**src/rtl/amp_scan_pkg.sv**
```systemverilog
// Shared types and default sizing for the amplifier scan sequencer.
package amp_scan_pkg;

    typedef enum logic [1:0] {
        ST_IDLE   = 2'd0,
        ST_SETTLE = 2'd1,
        ST_SAMPLE = 2'd2,
        ST_REPORT = 2'd3
    } state_e;

    localparam int NUM_CH_DEF   = 4;
    localparam int SETTLE_W_DEF = 8;
    localparam int ACC_W_DEF    = 4;

endpackage

```
**src/rtl/amp_scan_sync.sv**
```systemverilog
// Two-flop synchroniser bringing the comparator output into the clk domain.
module amp_scan_sync (
    input  logic clk,
    input  logic rst,
    input  logic d_i,
    output logic q_o
);

    logic [1:0] ff_q;

    always_ff @(posedge clk) begin
        if (rst) ff_q <= 2'b00;
        else     ff_q <= {ff_q[0], d_i};
    end

    assign q_o = ff_q[1];

endmodule

```
**src/rtl/amp_scan_seq.sv**
```systemverilog
// Amplifier channel scan sequencer: settle, sample comparator, report majority.
// Define AMP_SCAN_CONT_EN to wrap back to the lowest channel forever.
module amp_scan_seq
    import amp_scan_pkg::*;
#(
    parameter int NUM_CH   = NUM_CH_DEF,
    parameter int SETTLE_W = SETTLE_W_DEF,
    parameter int ACC_W    = ACC_W_DEF
) (
    input  logic                      clk,
    input  logic                      rst,
    input  logic                      start,
    input  logic                      abort,
    input  logic [NUM_CH-1:0]         ch_mask,
    input  logic [SETTLE_W-1:0]       settle_cycles,
    input  logic [ACC_W-1:0]          n_samples,
    input  logic                      cmp_in,
    input  logic                      res_ready,
    output logic                      amp_en,
    output logic [$clog2(NUM_CH)-1:0] mux_sel,
    output logic                      busy,
    output logic                      res_valid,
    output logic [$clog2(NUM_CH)-1:0] res_ch,
    output logic [ACC_W-1:0]          res_count,
    output logic                      res_bit
);

    localparam int CH_W = $clog2(NUM_CH);

    state_e              state_q, state_d;
    logic [NUM_CH-1:0]   mask_q, mask_d;
    logic [SETTLE_W-1:0] settle_q, settle_d;
    logic [SETTLE_W-1:0] scnt_q, scnt_d;
    logic [ACC_W-1:0]    nsamp_q, nsamp_d;
    logic [ACC_W-1:0]    acc_q, acc_d;
    logic [ACC_W-1:0]    idx_q, idx_d;
    logic [CH_W-1:0]     mux_q, mux_d;
    logic [CH_W-1:0]     rch_q, rch_d;
    logic [ACC_W-1:0]    rcnt_q, rcnt_d;
    logic                rbit_q, rbit_d;

    logic                cmp_s;
    logic [SETTLE_W-1:0] settle_eff;
    logic [ACC_W-1:0]    n_eff;
    logic [ACC_W-1:0]    sum;
    logic                maj;
    logic                hi_found;
    logic [CH_W-1:0]     hi_ch, lo_ch, st_ch;

    amp_scan_sync u_sync (
        .clk (clk),
        .rst (rst),
        .d_i (cmp_in),
        .q_o (cmp_s)
    );

    assign settle_eff = (settle_q == '0) ? SETTLE_W'(1) : settle_q;
    assign n_eff      = (nsamp_q == '0) ? ACC_W'(1) : nsamp_q;
    assign sum        = acc_q + ACC_W'(cmp_s);
    // Tie (2*count == n) must resolve to 0, hence strict compare.
    assign maj        = {sum, 1'b0} > {1'b0, n_eff};

    always_comb begin
        hi_found = 1'b0;
        hi_ch    = '0;
        lo_ch    = '0;
        st_ch    = '0;
        for (int i = NUM_CH - 1; i >= 0; i--) begin
            if (mask_q[i]) begin
                lo_ch = CH_W'(i);
                if (i > int'(mux_q)) begin
                    hi_found = 1'b1;
                    hi_ch    = CH_W'(i);
                end
            end
            if (ch_mask[i]) st_ch = CH_W'(i);
        end
    end

    always_comb begin
        state_d  = state_q;
        mask_d   = mask_q;
        settle_d = settle_q;
        nsamp_d  = nsamp_q;
        scnt_d   = scnt_q;
        acc_d    = acc_q;
        idx_d    = idx_q;
        mux_d    = mux_q;
        rch_d    = rch_q;
        rcnt_d   = rcnt_q;
        rbit_d   = rbit_q;
        unique case (state_q)
            ST_IDLE: begin
                if (start && (ch_mask != '0)) begin
                    mask_d   = ch_mask;
                    settle_d = settle_cycles;
                    nsamp_d  = n_samples;
                    mux_d    = st_ch;
                    scnt_d   = '0;
                    state_d  = ST_SETTLE;
                end
            end
            ST_SETTLE: begin
                if (scnt_q == settle_eff - SETTLE_W'(1)) begin
                    acc_d   = '0;
                    idx_d   = '0;
                    state_d = ST_SAMPLE;
                end else begin
                    scnt_d = scnt_q + SETTLE_W'(1);
                end
            end
            ST_SAMPLE: begin
                acc_d = sum;
                idx_d = idx_q + ACC_W'(1);
                if (idx_q == n_eff - ACC_W'(1)) begin
                    rcnt_d  = sum;
                    rbit_d  = maj;
                    rch_d   = mux_q;
                    state_d = ST_REPORT;
                end
            end
            ST_REPORT: begin
                if (res_ready) begin
                    scnt_d = '0;
                    if (hi_found) begin
                        mux_d   = hi_ch;
                        state_d = ST_SETTLE;
                    end else begin
`ifdef AMP_SCAN_CONT_EN
                        mux_d   = lo_ch;
                        state_d = ST_SETTLE;
`else
                        state_d = ST_IDLE;
`endif
                    end
                end
            end
            default: state_d = ST_IDLE;
        endcase
    end

    always_ff @(posedge clk) begin
        if (rst || abort) begin
            state_q  <= ST_IDLE;
            mask_q   <= '0;
            settle_q <= '0;
            nsamp_q  <= '0;
            scnt_q   <= '0;
            acc_q    <= '0;
            idx_q    <= '0;
            mux_q    <= '0;
            rch_q    <= '0;
            rcnt_q   <= '0;
            rbit_q   <= 1'b0;
        end else begin
            state_q  <= state_d;
            mask_q   <= mask_d;
            settle_q <= settle_d;
            nsamp_q  <= nsamp_d;
            scnt_q   <= scnt_d;
            acc_q    <= acc_d;
            idx_q    <= idx_d;
            mux_q    <= mux_d;
            rch_q    <= rch_d;
            rcnt_q   <= rcnt_d;
            rbit_q   <= rbit_d;
        end
    end

    assign amp_en    = (state_q != ST_IDLE);
    assign busy      = (state_q != ST_IDLE);
    assign res_valid = (state_q == ST_REPORT);
    assign mux_sel   = mux_q;
    assign res_ch    = rch_q;
    assign res_count = rcnt_q;
    assign res_bit   = rbit_q;

endmodule
```
**config.mk**
```make
export PLATFORM = ihp-sg13g2
export DESIGN_NAME = amp_scan_seq
export DESIGN_NICKNAME = d
export VERILOG_FILES = /design/src/rtl/amp_scan_pkg.sv /design/src/rtl/amp_scan_sync.sv /design/src/rtl/amp_scan_seq.sv
export SDC_FILE = /design/constraint.sdc
export NUM_CORES = 1
export LEC_CHECK = 0
export BUFFER_PORTS_ARGS = -buffer_cell sg13g2_buf_4
export CORE_MARGIN = 20
export CORE_UTILIZATION = 48
export DETAILED_ROUTE_END_ITERATION = 10
export PLACE_DENSITY = 0.68
export SYNTH_ARGS = -nofsm -noshare
export SYNTH_HDL_FRONTEND = slang
export SYNTH_HIERARCHICAL = 1
export SYNTH_SLANG_ARGS = --single-unit
```
**constraint.sdc**
```tcl
create_clock -name clk -period 2.3 [get_ports clk]
set_input_delay 0.46 -clock clk [delete_from_list [all_inputs] [get_ports clk]]
set_output_delay 0.46 -clock clk [all_outputs]
set_load 0.005 [all_outputs]
```
* After elaboration in Yosys (flattened, before gate mapping)
Cells that the tools add are included.
Storage, ports and cells: output and inout port bits 12, input bits 22, logic and storage cells 83, flip-flop bits (word level) 45
Cells by class: $lt $le $gt $ge 4, reduce and logical (&&, ||, !) cells 16, add/sub/neg operators 5, equal/unequal tests 11, mux-type cells 35
Operator list (number):
- $mux 2 | 17
- $mux 8 | 4
- $pmux 8 s3 | 1
- $pmux 4 s2 | 2
- $reduce_and 4->1 | 3
- $ne 2x2->1 const B | 5
- $add 8x1->8 const B | 1
- $eq 8x8->1 | 1
- $logic_not 8->1 | 1
- $mux 4 | 2
- $pmux 2 s4 | 1
- $sub 8x1->8 const B | 1
- $mux 1 | 7
- $reduce_and 2->1 | 3
- $reduce_bool 2->1 | 3
- $gt 5x4->1 | 1
- $add 4x1->4 | 1
- $add 4x1->4 const B | 1
- $eq 2x2->1 const B | 2
- $eq 4x4->1 | 1
- $gt 2x2->1 const A | 2
- $logic_not 4->1 | 1
- $pmux 2 s2 | 1
- $reduce_bool 4->1 | 1
- 8 further kinds | 8

* Logic depth before layout (Yosys ltp)
Gate-level depths: netlist of run 1.
depth after elaboration 10, depth in mapped cells 9

* Hierarchy
The synthesis of run 1 kept the hierarchy.
By module, submodules not included:
- amp_scan_seq | sequential area each 2057.5 sq um, cells an instance 342, times used 1, area an instance 4931.2 sq um
- amp_scan_sync | sequential area each 98.0 sq um, cells an instance 5, times used 1, area an instance 123.4 sq um

* Least setup slack after synthesis of run 1
No wires, ideal clock.
path type register to register, start register nsamp_q[1], end register rbit_q, in the netlist res_bit, path slack 954 ps, arrival time 1225 ps, path buffers 2, setup time 121 ps, period minus slack after synthesis 1346 ps, stages on the path, launching flop included 10, cells stage by stage dfrbpq_1 buf_16 or3_1 mux2_1 nor2_1 o21ai_1 a221oi_1 buf_8 o21ai_1 a21oi_2
On the way: longest elaborated chain between the ends 5
Ends and longest elaborated chain:
- from (decl) | RTL line amp_scan_seq.sv:34 | logic [ACC_W-1:0] nsamp_q, nsamp_d;
- from (signal assigned) | RTL line amp_scan_seq.sv:159 | nsamp_q <= nsamp_d;
- $logic_not 4->1 | RTL line amp_scan_seq.sv:58 | assign n_eff = (nsamp_q == '0) ? ACC_W'(1) : nsamp_q;
- $mux 4 (*) | RTL line amp_scan_seq.sv:58
- $sub 4x1->4 | RTL line amp_scan_seq.sv:115 | if (idx_q == n_eff - ACC_W'(1)) begin
- $eq 4x4->1 | RTL line amp_scan_seq.sv:115
- $reduce_and 2->1 (no source line)
- to (signal assigned) | RTL line amp_scan_seq.sv:166 | rbit_q <= rbit_d;
- to (decl) | RTL line amp_scan_seq.sv:40 | logic rbit_q, rbit_d;
Every way passes the cells marked *; elsewhere a longest branch is shown, timed or not. A chain may end at the register's enable or synchronous reset.

* Worst setup path in the final report of run 1
start register nsamp_q[1], end register rch_q[0], in the netlist res_ch[0]
On the way: longest elaborated chain between the ends 5
Ends and longest elaborated chain:
- $logic_not 4->1 | RTL line amp_scan_seq.sv:58
- $mux 4 (*) | RTL line amp_scan_seq.sv:58
- $sub 4x1->4 (*) | RTL line amp_scan_seq.sv:115
- $eq 4x4->1 (*) | RTL line amp_scan_seq.sv:115
- $reduce_and 2->1 (no source line) (*)
- to (signal assigned) | RTL line amp_scan_seq.sv:164 | rch_q <= rch_d;
- to (decl) | RTL line amp_scan_seq.sv:38 | logic [CH_W-1:0] rch_q, rch_d;
Marks and branches as above.

==> impl_metrics.py, run 1 <==
metrics = {
    "run_status": {
        "status": "finished clean",
    },
    "timing": {
        "fin_crit_sh": 0.746,
        "tns_ps": 0,
        "hold_violations": 0,
        "tightest_slew_ps": 391,
        "rsz0062_at_grt": "false",
        "slew_headroom": 0.844,
        "fin_crit_ps": 1710,
        "fmax_mhz": 583,
        "maxSlewViolCount": 0,
        "fin_ws_ps": 585,
        "fin_worst_skew_ps": 8.74,
        "drv_fanout": 0,
        "finalSetupViolations": 0,
    },
    "clocking": {
        "cts_sinks": 44,
        "cts_setup_buffers": 0,
        "clk_latency_ps": 230,
        "clkTransAtPathRegs_ps": 40,
        "clockBufferDepth": 2,
        "cts_hold_buffers": 0,
        "h-tree-depth": 3,
        "cts_tree": "built",
        "cts_repair_resize_count": 0,
        "clock-root-buffer": "buf_4",
        "cts_buffers": 9,
    },
    "synth": {
        "synth_top_area_frac": 0.426,
        "syn_inst": 347,
        "syn_avg_cell_area_um2": 14.6,
        "synth_area_um2": 5050,
        "synth_warnings": 4,
        "seq_area_frac_synth": 0.426,
        "synth_largest_area_cell": "dfrbpq_1",
        "ys.flop_type": "dfrbpq_1",
        "synth.area.top_cells": "dfrbpq_1 (43%), nand2_1 (7.8%), a21oi_1 (7.0%), o21ai_1 (4.8%), nand3_1 (2.7%)",
        "ys_types": 36,
        "synth_seq_cells": 44,
    },
    "setup_path": {
        "crit_top_cell": "buf_1",
        "slowest_delay_ps": 350,
        "cp.required_ps": 2400,
        "crit_chain": "buf_1, or3_1, mux2_1, nor2_1, o21ai_1, a221oi_1, buf_1, nand2b_1, a21oi_2",
        "crit_arrival_ps": 1820,
        "critPathTopFamily": "compound AO/OA/AOI/OAI gates",
        "critPathBufInv": 2,
        "cp-end-kind": "register",
        "timing.critical_path.fanout_max": 8,
        "slowest_stage": "a221oi_1",
        "crit_type": "reg -> reg",
        "critPathLaunchType": "register",
    },
    "place": {
        "gp_congestion": 0.522,
        "dp_worst_setup_slack_ps": 590,
        "port_buffers": 33,
        "hpwl_um": 6970,
        "post_dp_cell_area_um2": 5740,
    },
    "final_layout": {
        "fin_nets": 457,
        "n_fill_cell": 597,
        "num_antenna_cells": 0,
        "drive_above_1_share": 0.137,
        "final_area_um2": 5900,
        "utilization": 0.587,
        "layout_commonest_cell": "nand2_1",
        "final_cell_mix": "nand2_1 (54), dfrbpq_1 (44), tiehi (44)",
        "area.growth.synth_to_final_pct": 16.7,
    },
    "floorplan": {
        "die_w_um": 143,
        "coreArea_um2": 10000,
        "die_h_um": 143,
        "ioPinCount": 34,
        "well_tap_count": 0,
        "rows": 26,
        "start_util": 0.503,
        "dieArea_um2": 20300,
    },
    "power_and_ir_drop": {
        "p_int_mw": 1.26,
        "power_density_nw_per_um2": 260,
        "seqPwrFrac": 0.692,
        "leakage_nw": 276,
        "power_frac_comb": 0.096,
        "clockPowerShare": 0.213,
        "ir_worst_vdd_mv": 2.69,
        "p_sw_mw": 0.271,
        "swShare": 0.177,
    },
    "global_routing": {
        "grt_pass1_vias": 2538,
        "gr-total-overflow": 0,
        "antenna_found_initial": 0,
        "grt.total_usage": 0.0633,
        "grt_pass1_wl_um": 14800,
        "grt_max_degree": 9,
    },
    "routing": {
        "drc": 0,
        "num_vias": 2467,
        "wire_per_inst_um": 20.1,
        "first_pass_iters": 4,
        "wirelength_um": 8770,
        "viasPerCell": 5.65,
        "first_iter_violations": 158,
        "drtAntennaViolNets": 0,
    },
    "min_path": {
        "hold_path.class": "reg -> reg",
    },
    "run": {
        "maxCapViolations": 0,
    },
}
==> state kept, by name (all words and copies together), names as in the netlist, 3 cells and up <==
signal / cells
acc_q: 4
res_count: 4
settle_q: 8
nsamp_q: 4
mask_q: 3
scnt_q: 8
idx_q: 4
==> area by class of cell <==
| type | count | area [um2] | area share |
|---|---|---|---|
| multi-input combinational | 266 | 2550 | 0.433 |
| sequential | 44 | 2160 | 0.366 |
| timing repair buffer | 54 | 631 | 0.107 |
| tie | 44 | 319 | 0.0542 |
| clock buffer | 9 | 131 | 0.0222 |
| inverter | 16 | 87.1 | 0.0148 |
| clock inverter | 4 | 21.8 | 0.00369 |
==> Yosys cell counts (3+ instances only) <==
cell       n
a21oi_1   39
a21oi_2    5
a22oi_1    8
and2_1     8
and3_1     3
buf_1     12
buf_4      3
buf_8      3
dfrbpq_1  44
inv_1     16
nand2_1   54
nand2_2    3
nand2b_1  14
nand3_1   15
nand4_1    8
nor2_1    18
nor2_2     3
nor2b_1    9
nor3_1    11
nor3_2     5
nor4_1     5
o21ai_1   27
or2_1      5
or4_1      3
xnor2_1    7
xor2_1     3
==> routing by layer <==
layer | part of all wire | vias up | wire [um] | track usage
Metal1 | - | 1363 | - | -
Metal2 | 0.51 | 1067 | 4480 | 0.150
Metal3 | 0.47 | 37 | 4130 | 0.108
Metal4 | 0.018 | 0 | 158 | 0
Metal5 | 0 | - | 0 | 0
==> worst reg2reg max path, stage by stage, from the launching register on <==
cell,delay (ps)
dfrbpq_1,190
buf_1,140
or3_1,180
mux2_1,120
nor2_1,70
o21ai_1,80
a221oi_1,350
buf_1,270
nand2b_1,130
a21oi_2,60
==> cells by family (layout without fill, tap and decap cells) <==
family,Yosys count,count (layout),share of synthesized area
and+or+nand+nor,171,171,0.308
AOI/OAI and AO/OA,83,83,0.161
DFF,44,44,0.426
other,2,44,0.00287
buffers and inverters,35,83,0.0660
xor gates and xnor gates,10,10,0.0287
muxes,2,2,0.00718
==> worst paths after layout <==
| kind | depth (start not counted) | start | endpoint | slack [ps] |
|---|---|---|---|---|
| worst min register to register | 1 | u_sync/ff_q[0]$_SDFF_PP0_ | u_sync/ff_q[1]$_SDFF_PP0_ | 300 |
| worst min-delay path | 1 | u_sync/ff_q[0]$_SDFF_PP0_ | u_sync/ff_q[1]$_SDFF_PP0_ | 300 |
| worst max register to register | 9 | nsamp_q[1]$_SDFFE_PP0P_ | res_ch[0]$_SDFFE_PP0P_ | 590 |
| worst max-delay path | 9 | nsamp_q[1]$_SDFFE_PP0P_ | res_ch[0]$_SDFFE_PP0P_ | 590 |
==> power by group through the flow <==
stage / clock network (mW) / registers [mW] / logic, mW
after global placement: 0 / 1.08 / 0.144
after global routing: 0.369 / 1.06 / 0.164
after detailed placement: 0 / 1.08 / 0.145
final: 0.326 / 1.06 / 0.147
after floorplan: 0 / 1.07 / 0.103
after CTS: 0.339 / 1.06 / 0.146
==> stage by stage <==
| stage | hold WS (ps) | std cells | power [mW] |
|---|---|---|---|
| 2_1_floorplan | 243 | 389 | 1.17 |
| 4_1_cts | 295 | 437 | 1.55 |
| 3_5_place_dp | 284 | 424 | 1.22 |
| 5_1_grt | 306 | 437 | 1.59 |
| 6_report | 297 | 437 | 1.53 |
| 3_3_place_gp | 274 | 424 | 1.22 |
(Power assumes the default switching activity.)
==> run 2: changes to the inputs <==
- PLACE_DENSITY: 0.68 -> 0.71
- clock period: 2.3 -> 1.4 ns (I/O delays scaled with it)
==> run 2 against run 1 <==
Die area unchanged. Worst hold slack worse by 120 ps. Worst setup slack got worse by 580 ps. Via count grew 6.9%. Combinational power up 93%. Global-route usage grew 0.37 points. Highest routed layer unchanged.
==> impl_metrics.py, run 2 (same netlist as run 1, synthesis figures left out) <==
metrics = {
    "routing": {
        "num_vias": 2638,
        "viasPerCell": 5.66,
        "first_pass_iters": 4,
        "wirelength_um": 9580,
        "drtAntennaViolNets": 0,
        "wire_per_inst_um": 20.6,
        "drc": 0,
        "first_iter_violations": 155,
    },
    "floorplan": {
        "die_w_um": 143,
        "ioPinCount": 34,
        "start_util": 0.503,
        "dieArea_um2": 20300,
        "coreArea_um2": 10000,
        "rows": 26,
        "well_tap_count": 0,
        "die_h_um": 143,
    },
    "clocking": {
        "clkTransAtPathRegs_ps": 50,
        "cts_tree": "built",
        "cts_sinks": 44,
        "clock-root-buffer": "buf_4",
        "clk_latency_ps": 230,
        "cts_buffers": 9,
        "h-tree-depth": 3,
        "clockBufferDepth": 2,
        "cts_hold_buffers": 0,
    },
    "global_routing": {
        "grt.total_usage": 0.0670,
        "grt_max_degree": 9,
        "gr-total-overflow": 0,
        "grt_pass1_wl_um": 15400,
        "antenna_found_initial": 0,
        "grt_pass1_vias": 2579,
    },
    "final_layout": {
        "fin_nets": 486,
        "num_antenna_cells": 0,
        "drive_above_1_share": 0.180,
        "layout.cells.non_filler": 466,
        "area.growth.synth_to_final_pct": 23.5,
        "layout_commonest_cell": "nand2_1",
        "reg_top3": "scnt_q (8), settle_q (8)",
        "final_cell_mix": "nand2_1 (54), buf_4 (46), tiehi (44)",
    },
    "place": {
        "hpwl_um": 7510,
        "dp_worst_setup_slack_ps": -55.5,
        "port_buffers": 33,
        "gp_congestion": 0.530,
        "dp_cells": 439,
    },
    "timing": {
        "drv_fanout": 0,
        "fin_crit_ps": 1400,
        "fin_crit_sh": 0.998,
        "maxSlewViolCount": 0,
        "fin_ws_ps": 2.19,
        "fin_worst_skew_ps": 2.87,
        "slew_headroom": 0.910,
        "finalSetupViolations": 0,
        "fmax_mhz": 715,
        "tightest_slew_ps": 225,
        "tns_ps": 0,
        "hold_violations": 0,
        "rsz0062_at_grt": "true",
    },
    "run": {
        "maxCapViolations": 0,
    },
    "setup_path": {
        "critPathLaunchType": "register",
        "cp-end-kind": "register",
        "crit_type": "reg -> reg",
        "timing.critical_path.fanout_max": 5,
        "cp.required_ps": 1510,
        "reg2reg_slack_ps": 2,
        "crit_arrival_ps": 1510,
    },
    "power_and_ir_drop": {
        "power_density_nw_per_um2": 411,
        "ir_worst_vdd_mv": 7.62,
        "leakage_nw": 268,
    },
    "min_path": {
        "hold_path.class": "in -> reg",
    },
    "run_status": {
        "status": "finished clean",
    },
}
==> run 2: cell types whose count changed in the layout (fill, tap and decap cells not counted), sizes merged <==
cell  delta
buf     +29
==> run 2: final timing paths <==
check / startpoint / to / depth (start not counted)
max: settle_q[6]$_SDFFE_PP0P_ / scnt_q[1]$_SDFFE_PP0P_ / 10
min: rst / u_sync/ff_q[0]$_SDFF_PP0_ / 2
max reg2reg: settle_q[6]$_SDFFE_PP0P_ / scnt_q[1]$_SDFFE_PP0P_ / 10
min reg2reg: u_sync/ff_q[0]$_SDFF_PP0_ / u_sync/ff_q[1]$_SDFF_PP0_ / 1
==> run 2: repair_timing <==
item                                    CTS  global route
setup buffers                             5             9
pin swaps                                 2            22
endpoints found under the setup margin   17            22
endpoints found under the hold margin     0             0
gates resized for setup                   6             9
==> run 2: power breakdown <==
group | switching [mW] | internal [mW] | total, mW
Combinational | 0.150 | 0.133 | 0.283
Clock | 0.292 | 0.245 | 0.537
Sequential | 0.0174 | 1.73 | 1.74
Total | 0.459 | 2.11 | 2.57
==> run 2: final cells by class <==
| class | instances | area (um2) |
|---|---|---|
| Tie cell | 44 | 319 |
| Timing Repair Buffer | 83 | 929 |
| Sequential cell | 44 | 2170 |
| Clock inverter | 4 | 21.8 |
| Inverter | 16 | 87.1 |
| Fill cell | 530 | 3800 |
| Multi-Input combinational cell | 266 | 2590 |
| Clock buffer | 9 | 131 |
==> run 2: routing by layer <==
layer	wire, um	track usage
Metal2	4900	0.172
Metal3	4200	0.104
Metal4	477	0
Metal5	0	0
==> run 2: metrics by stage <==
stage,total power [mW],cell area [um2],hold WS (ps),util
after floorplan,1.93,5360,243,-
after global placement,2.02,5920,275,0.589
after detailed placement,2.03,5920,271,0.589
after CTS,2.57,6150,170,0.612
after global routing,2.66,6240,162,0.621
final,2.57,6240,182,0.621
==> run 2: critical path: stages, from the launching register on <==
cell	delay (ps)
dfrbpq_2	190
nor4_2	160
buf_2	130
a21oi_2	60
or4_1	210
nand3_1	50
nand4_1	110
buf_4	110
buf_2	90
a22oi_1	100
o21ai_1	60
==> run 3: changes to the inputs <==
- CELL_PAD_IN_SITES_DETAIL_PLACEMENT: not set -> 0
- CELL_PAD_IN_SITES_GLOBAL_PLACEMENT: not set -> 1
- CORE_UTILIZATION: 48 -> 42
- PLACE_DENSITY: 0.71 -> not set
- PLACE_DENSITY_LB_ADDON: not set -> 0.1
==> run 3 against run 2 <==
The flow now finishes with violations (negative setup slack). Combinational power is 3% higher. Worst hold slack better by 3.6 ps. Clock power shrank 0.7%. Routed wire length is 1.7% higher. Worst setup slack got worse by 18 ps. Via count fell by 2.4%. Register-to-register slack worse by 20 ps. Final area up 0.84%. Sequential power barely moved. Core utilization is 7.8 points lower. Critical path type unchanged. Largest cell class unchanged. Highest routed layer unchanged.
==> impl_metrics.py, run 3 (same netlist as run 1, synthesis figures left out) <==
metrics = {
    "run_status": {
        "status": "finished with violations",
        "violations": "negative setup slack",
    },
    "final_layout": {
        "multi_input_area_um2": 2580,
        "seqCellArea_um2": 2160,
        "num_antenna_cells": 0,
        "layout_commonest_cell": "nand2_1",
        "area.growth.synth_to_final_pct": 24.6,
        "n_fill_cell": 694,
        "fin_nets": 493,
        "reg_top3": "scnt_q (8), settle_q (8)",
        "utilization": 0.544,
        "drive_above_1_share": 0.184,
        "final_cell_mix": "nand2_1 (52), buf_4 (47), tiehi (44)",
    },
    "floorplan": {
        "start_util": 0.436,
        "rows": 28,
        "dieArea_um2": 22400,
        "coreArea_um2": 11600,
        "well_tap_count": 0,
        "die_w_um": 150,
        "die_h_um": 150,
        "ioPinCount": 34,
    },
    "place": {
        "dp_worst_setup_slack_ps": -28.3,
        "port_buffers": 33,
        "gp_congestion": 0.528,
        "hpwl_um": 7690,
    },
    "timing": {
        "fin_crit_sh": 1.01,
        "hold_violations": 0,
        "finalSetupViolations": 3,
        "maxSlewViolCount": 0,
        "drv_fanout": 0,
        "fin_ws_ps": -15.9,
        "fin_crit_ps": 1420,
        "rsz0062_at_grt": "true",
        "whs_ps": 185,
        "fmax_mhz": 706,
        "tightest_slew_ps": 234,
        "slew_headroom": 0.907,
        "fin_worst_skew_ps": 5.10,
    },
    "clocking": {
        "cts_buffers": 9,
        "cts_hold_buffers": 0,
        "h-tree-depth": 3,
        "cts_tree": "built",
        "clockBufferDepth": 2,
        "clkTransAtPathRegs_ps": 50,
        "cts_sinks": 44,
        "clock-root-buffer": "buf_4",
        "clk_latency_ps": 230,
    },
    "routing": {
        "drtAntennaViolNets": 0,
        "num_vias": 2574,
        "first_pass_iters": 5,
        "wirelength_um": 9750,
        "wire_per_inst_um": 20.6,
        "viasPerCell": 5.44,
        "first_iter_violations": 69,
        "drc": 0,
    },
    "setup_path": {
        "cp-startpoint": "settle_q[3]$_SDFFE_PP0P_",
        "critPathLaunchType": "register",
        "timing.critical_path.fanout_max": 8,
        "reg2reg_from": "settle_q[3]$_SDFFE_PP0P_",
        "crit_type": "reg -> reg",
        "cp.required_ps": 1490,
        "crit_arrival_ps": 1500,
        "cp-end-kind": "register",
    },
    "min_path": {
        "hold_path.class": "in -> reg",
        "worstHoldStart": "rst",
    },
    "power_and_ir_drop": {
        "power_density_nw_per_um2": 408,
        "ir_worst_vdd_mv": 9.64,
        "leakage_nw": 354,
    },
    "global_routing": {
        "grt_max_degree": 9,
        "grt.total_usage": 0.0621,
        "grt_pass1_wl_um": 15900,
        "gr-total-overflow": 0,
        "grt_pass1_vias": 2666,
        "antenna_found_initial": 0,
    },
    "run": {
        "maxCapViolations": 0,
    },
}
==> run 3: final timing paths <==
check                                                  to  slack [ps]  cells after the start
worst max-delay path                idx_q[2]$_SDFFE_PP0P_         -20                     10
worst min-delay path            u_sync/ff_q[0]$_SDFF_PP0_         190                      2
worst max register to register      idx_q[2]$_SDFFE_PP0P_         -20                     10
worst min register to register  u_sync/ff_q[1]$_SDFF_PP0_         260                      1
==> run 3: power by group <==
| group | total, mW | internal [mW] | switching [mW] |
|---|---|---|---|
| combinational | 0.292 | 0.140 | 0.152 |
| sequential | 1.74 | 1.73 | 0.0161 |
| clock | 0.533 | 0.245 | 0.288 |
| total | 2.57 | 2.11 | 0.456 |
==> run 3: worst max-delay path: stages, from the launching register on <==
cell	delay (ps)
dfrbpq_2	210
nor3_2	150
buf_1	110
buf_1	60
a22oi_1	60
or4_1	200
nand4_1	60
buf_4	110
buf_4	120
nand2_1	60
a221oi_1	140
==> run 3: timing repair <==
| action | CTS | global route |
|---|---|---|
| setup buffers | 4 | 9 |
| pin swaps | 6 | 15 |
| gates resized for setup | 7 | 13 |
| endpoints found under the setup margin | 20 | 24 |
==> run 3: through the flow <==
step	power [mW]	instances	setup TNS (ps)	instance area, um2
after floorplan	1.93	389	0	5360
after global placement	2.03	448	-162	5980
after detailed placement	2.04	448	-199	5980
after CTS	2.58	465	-15.2	6190
after global routing	2.68	473	-2050	6300
final	2.57	473	-28.5	6300
==> run 3: layout make-up <==
| type | instances | area share |
|---|---|---|
| Clock buffer | 9 | 0.0207 |
| Clock inverter | 4 | 0.00346 |
| Inverter | 16 | 0.0138 |
| Multi-Input combinational cell | 266 | 0.410 |
| Sequential cell | 44 | 0.344 |
| Tie cell | 44 | 0.0507 |
| Timing Repair Buffer | 90 | 0.158 |
==> run 3: metal layers <==
layer / wire, um / vias to the layer above / global-route usage / part of all wire
Metal4: 108 / 0 / 0 / 0.011
Metal2: 5160 / 1112 / 0.152 / 0.53
Metal5: 0 / - / 0 / 0
Metal3: 4480 / 29 / 0.102 / 0.46
Metal1: - / 1433 / - / -
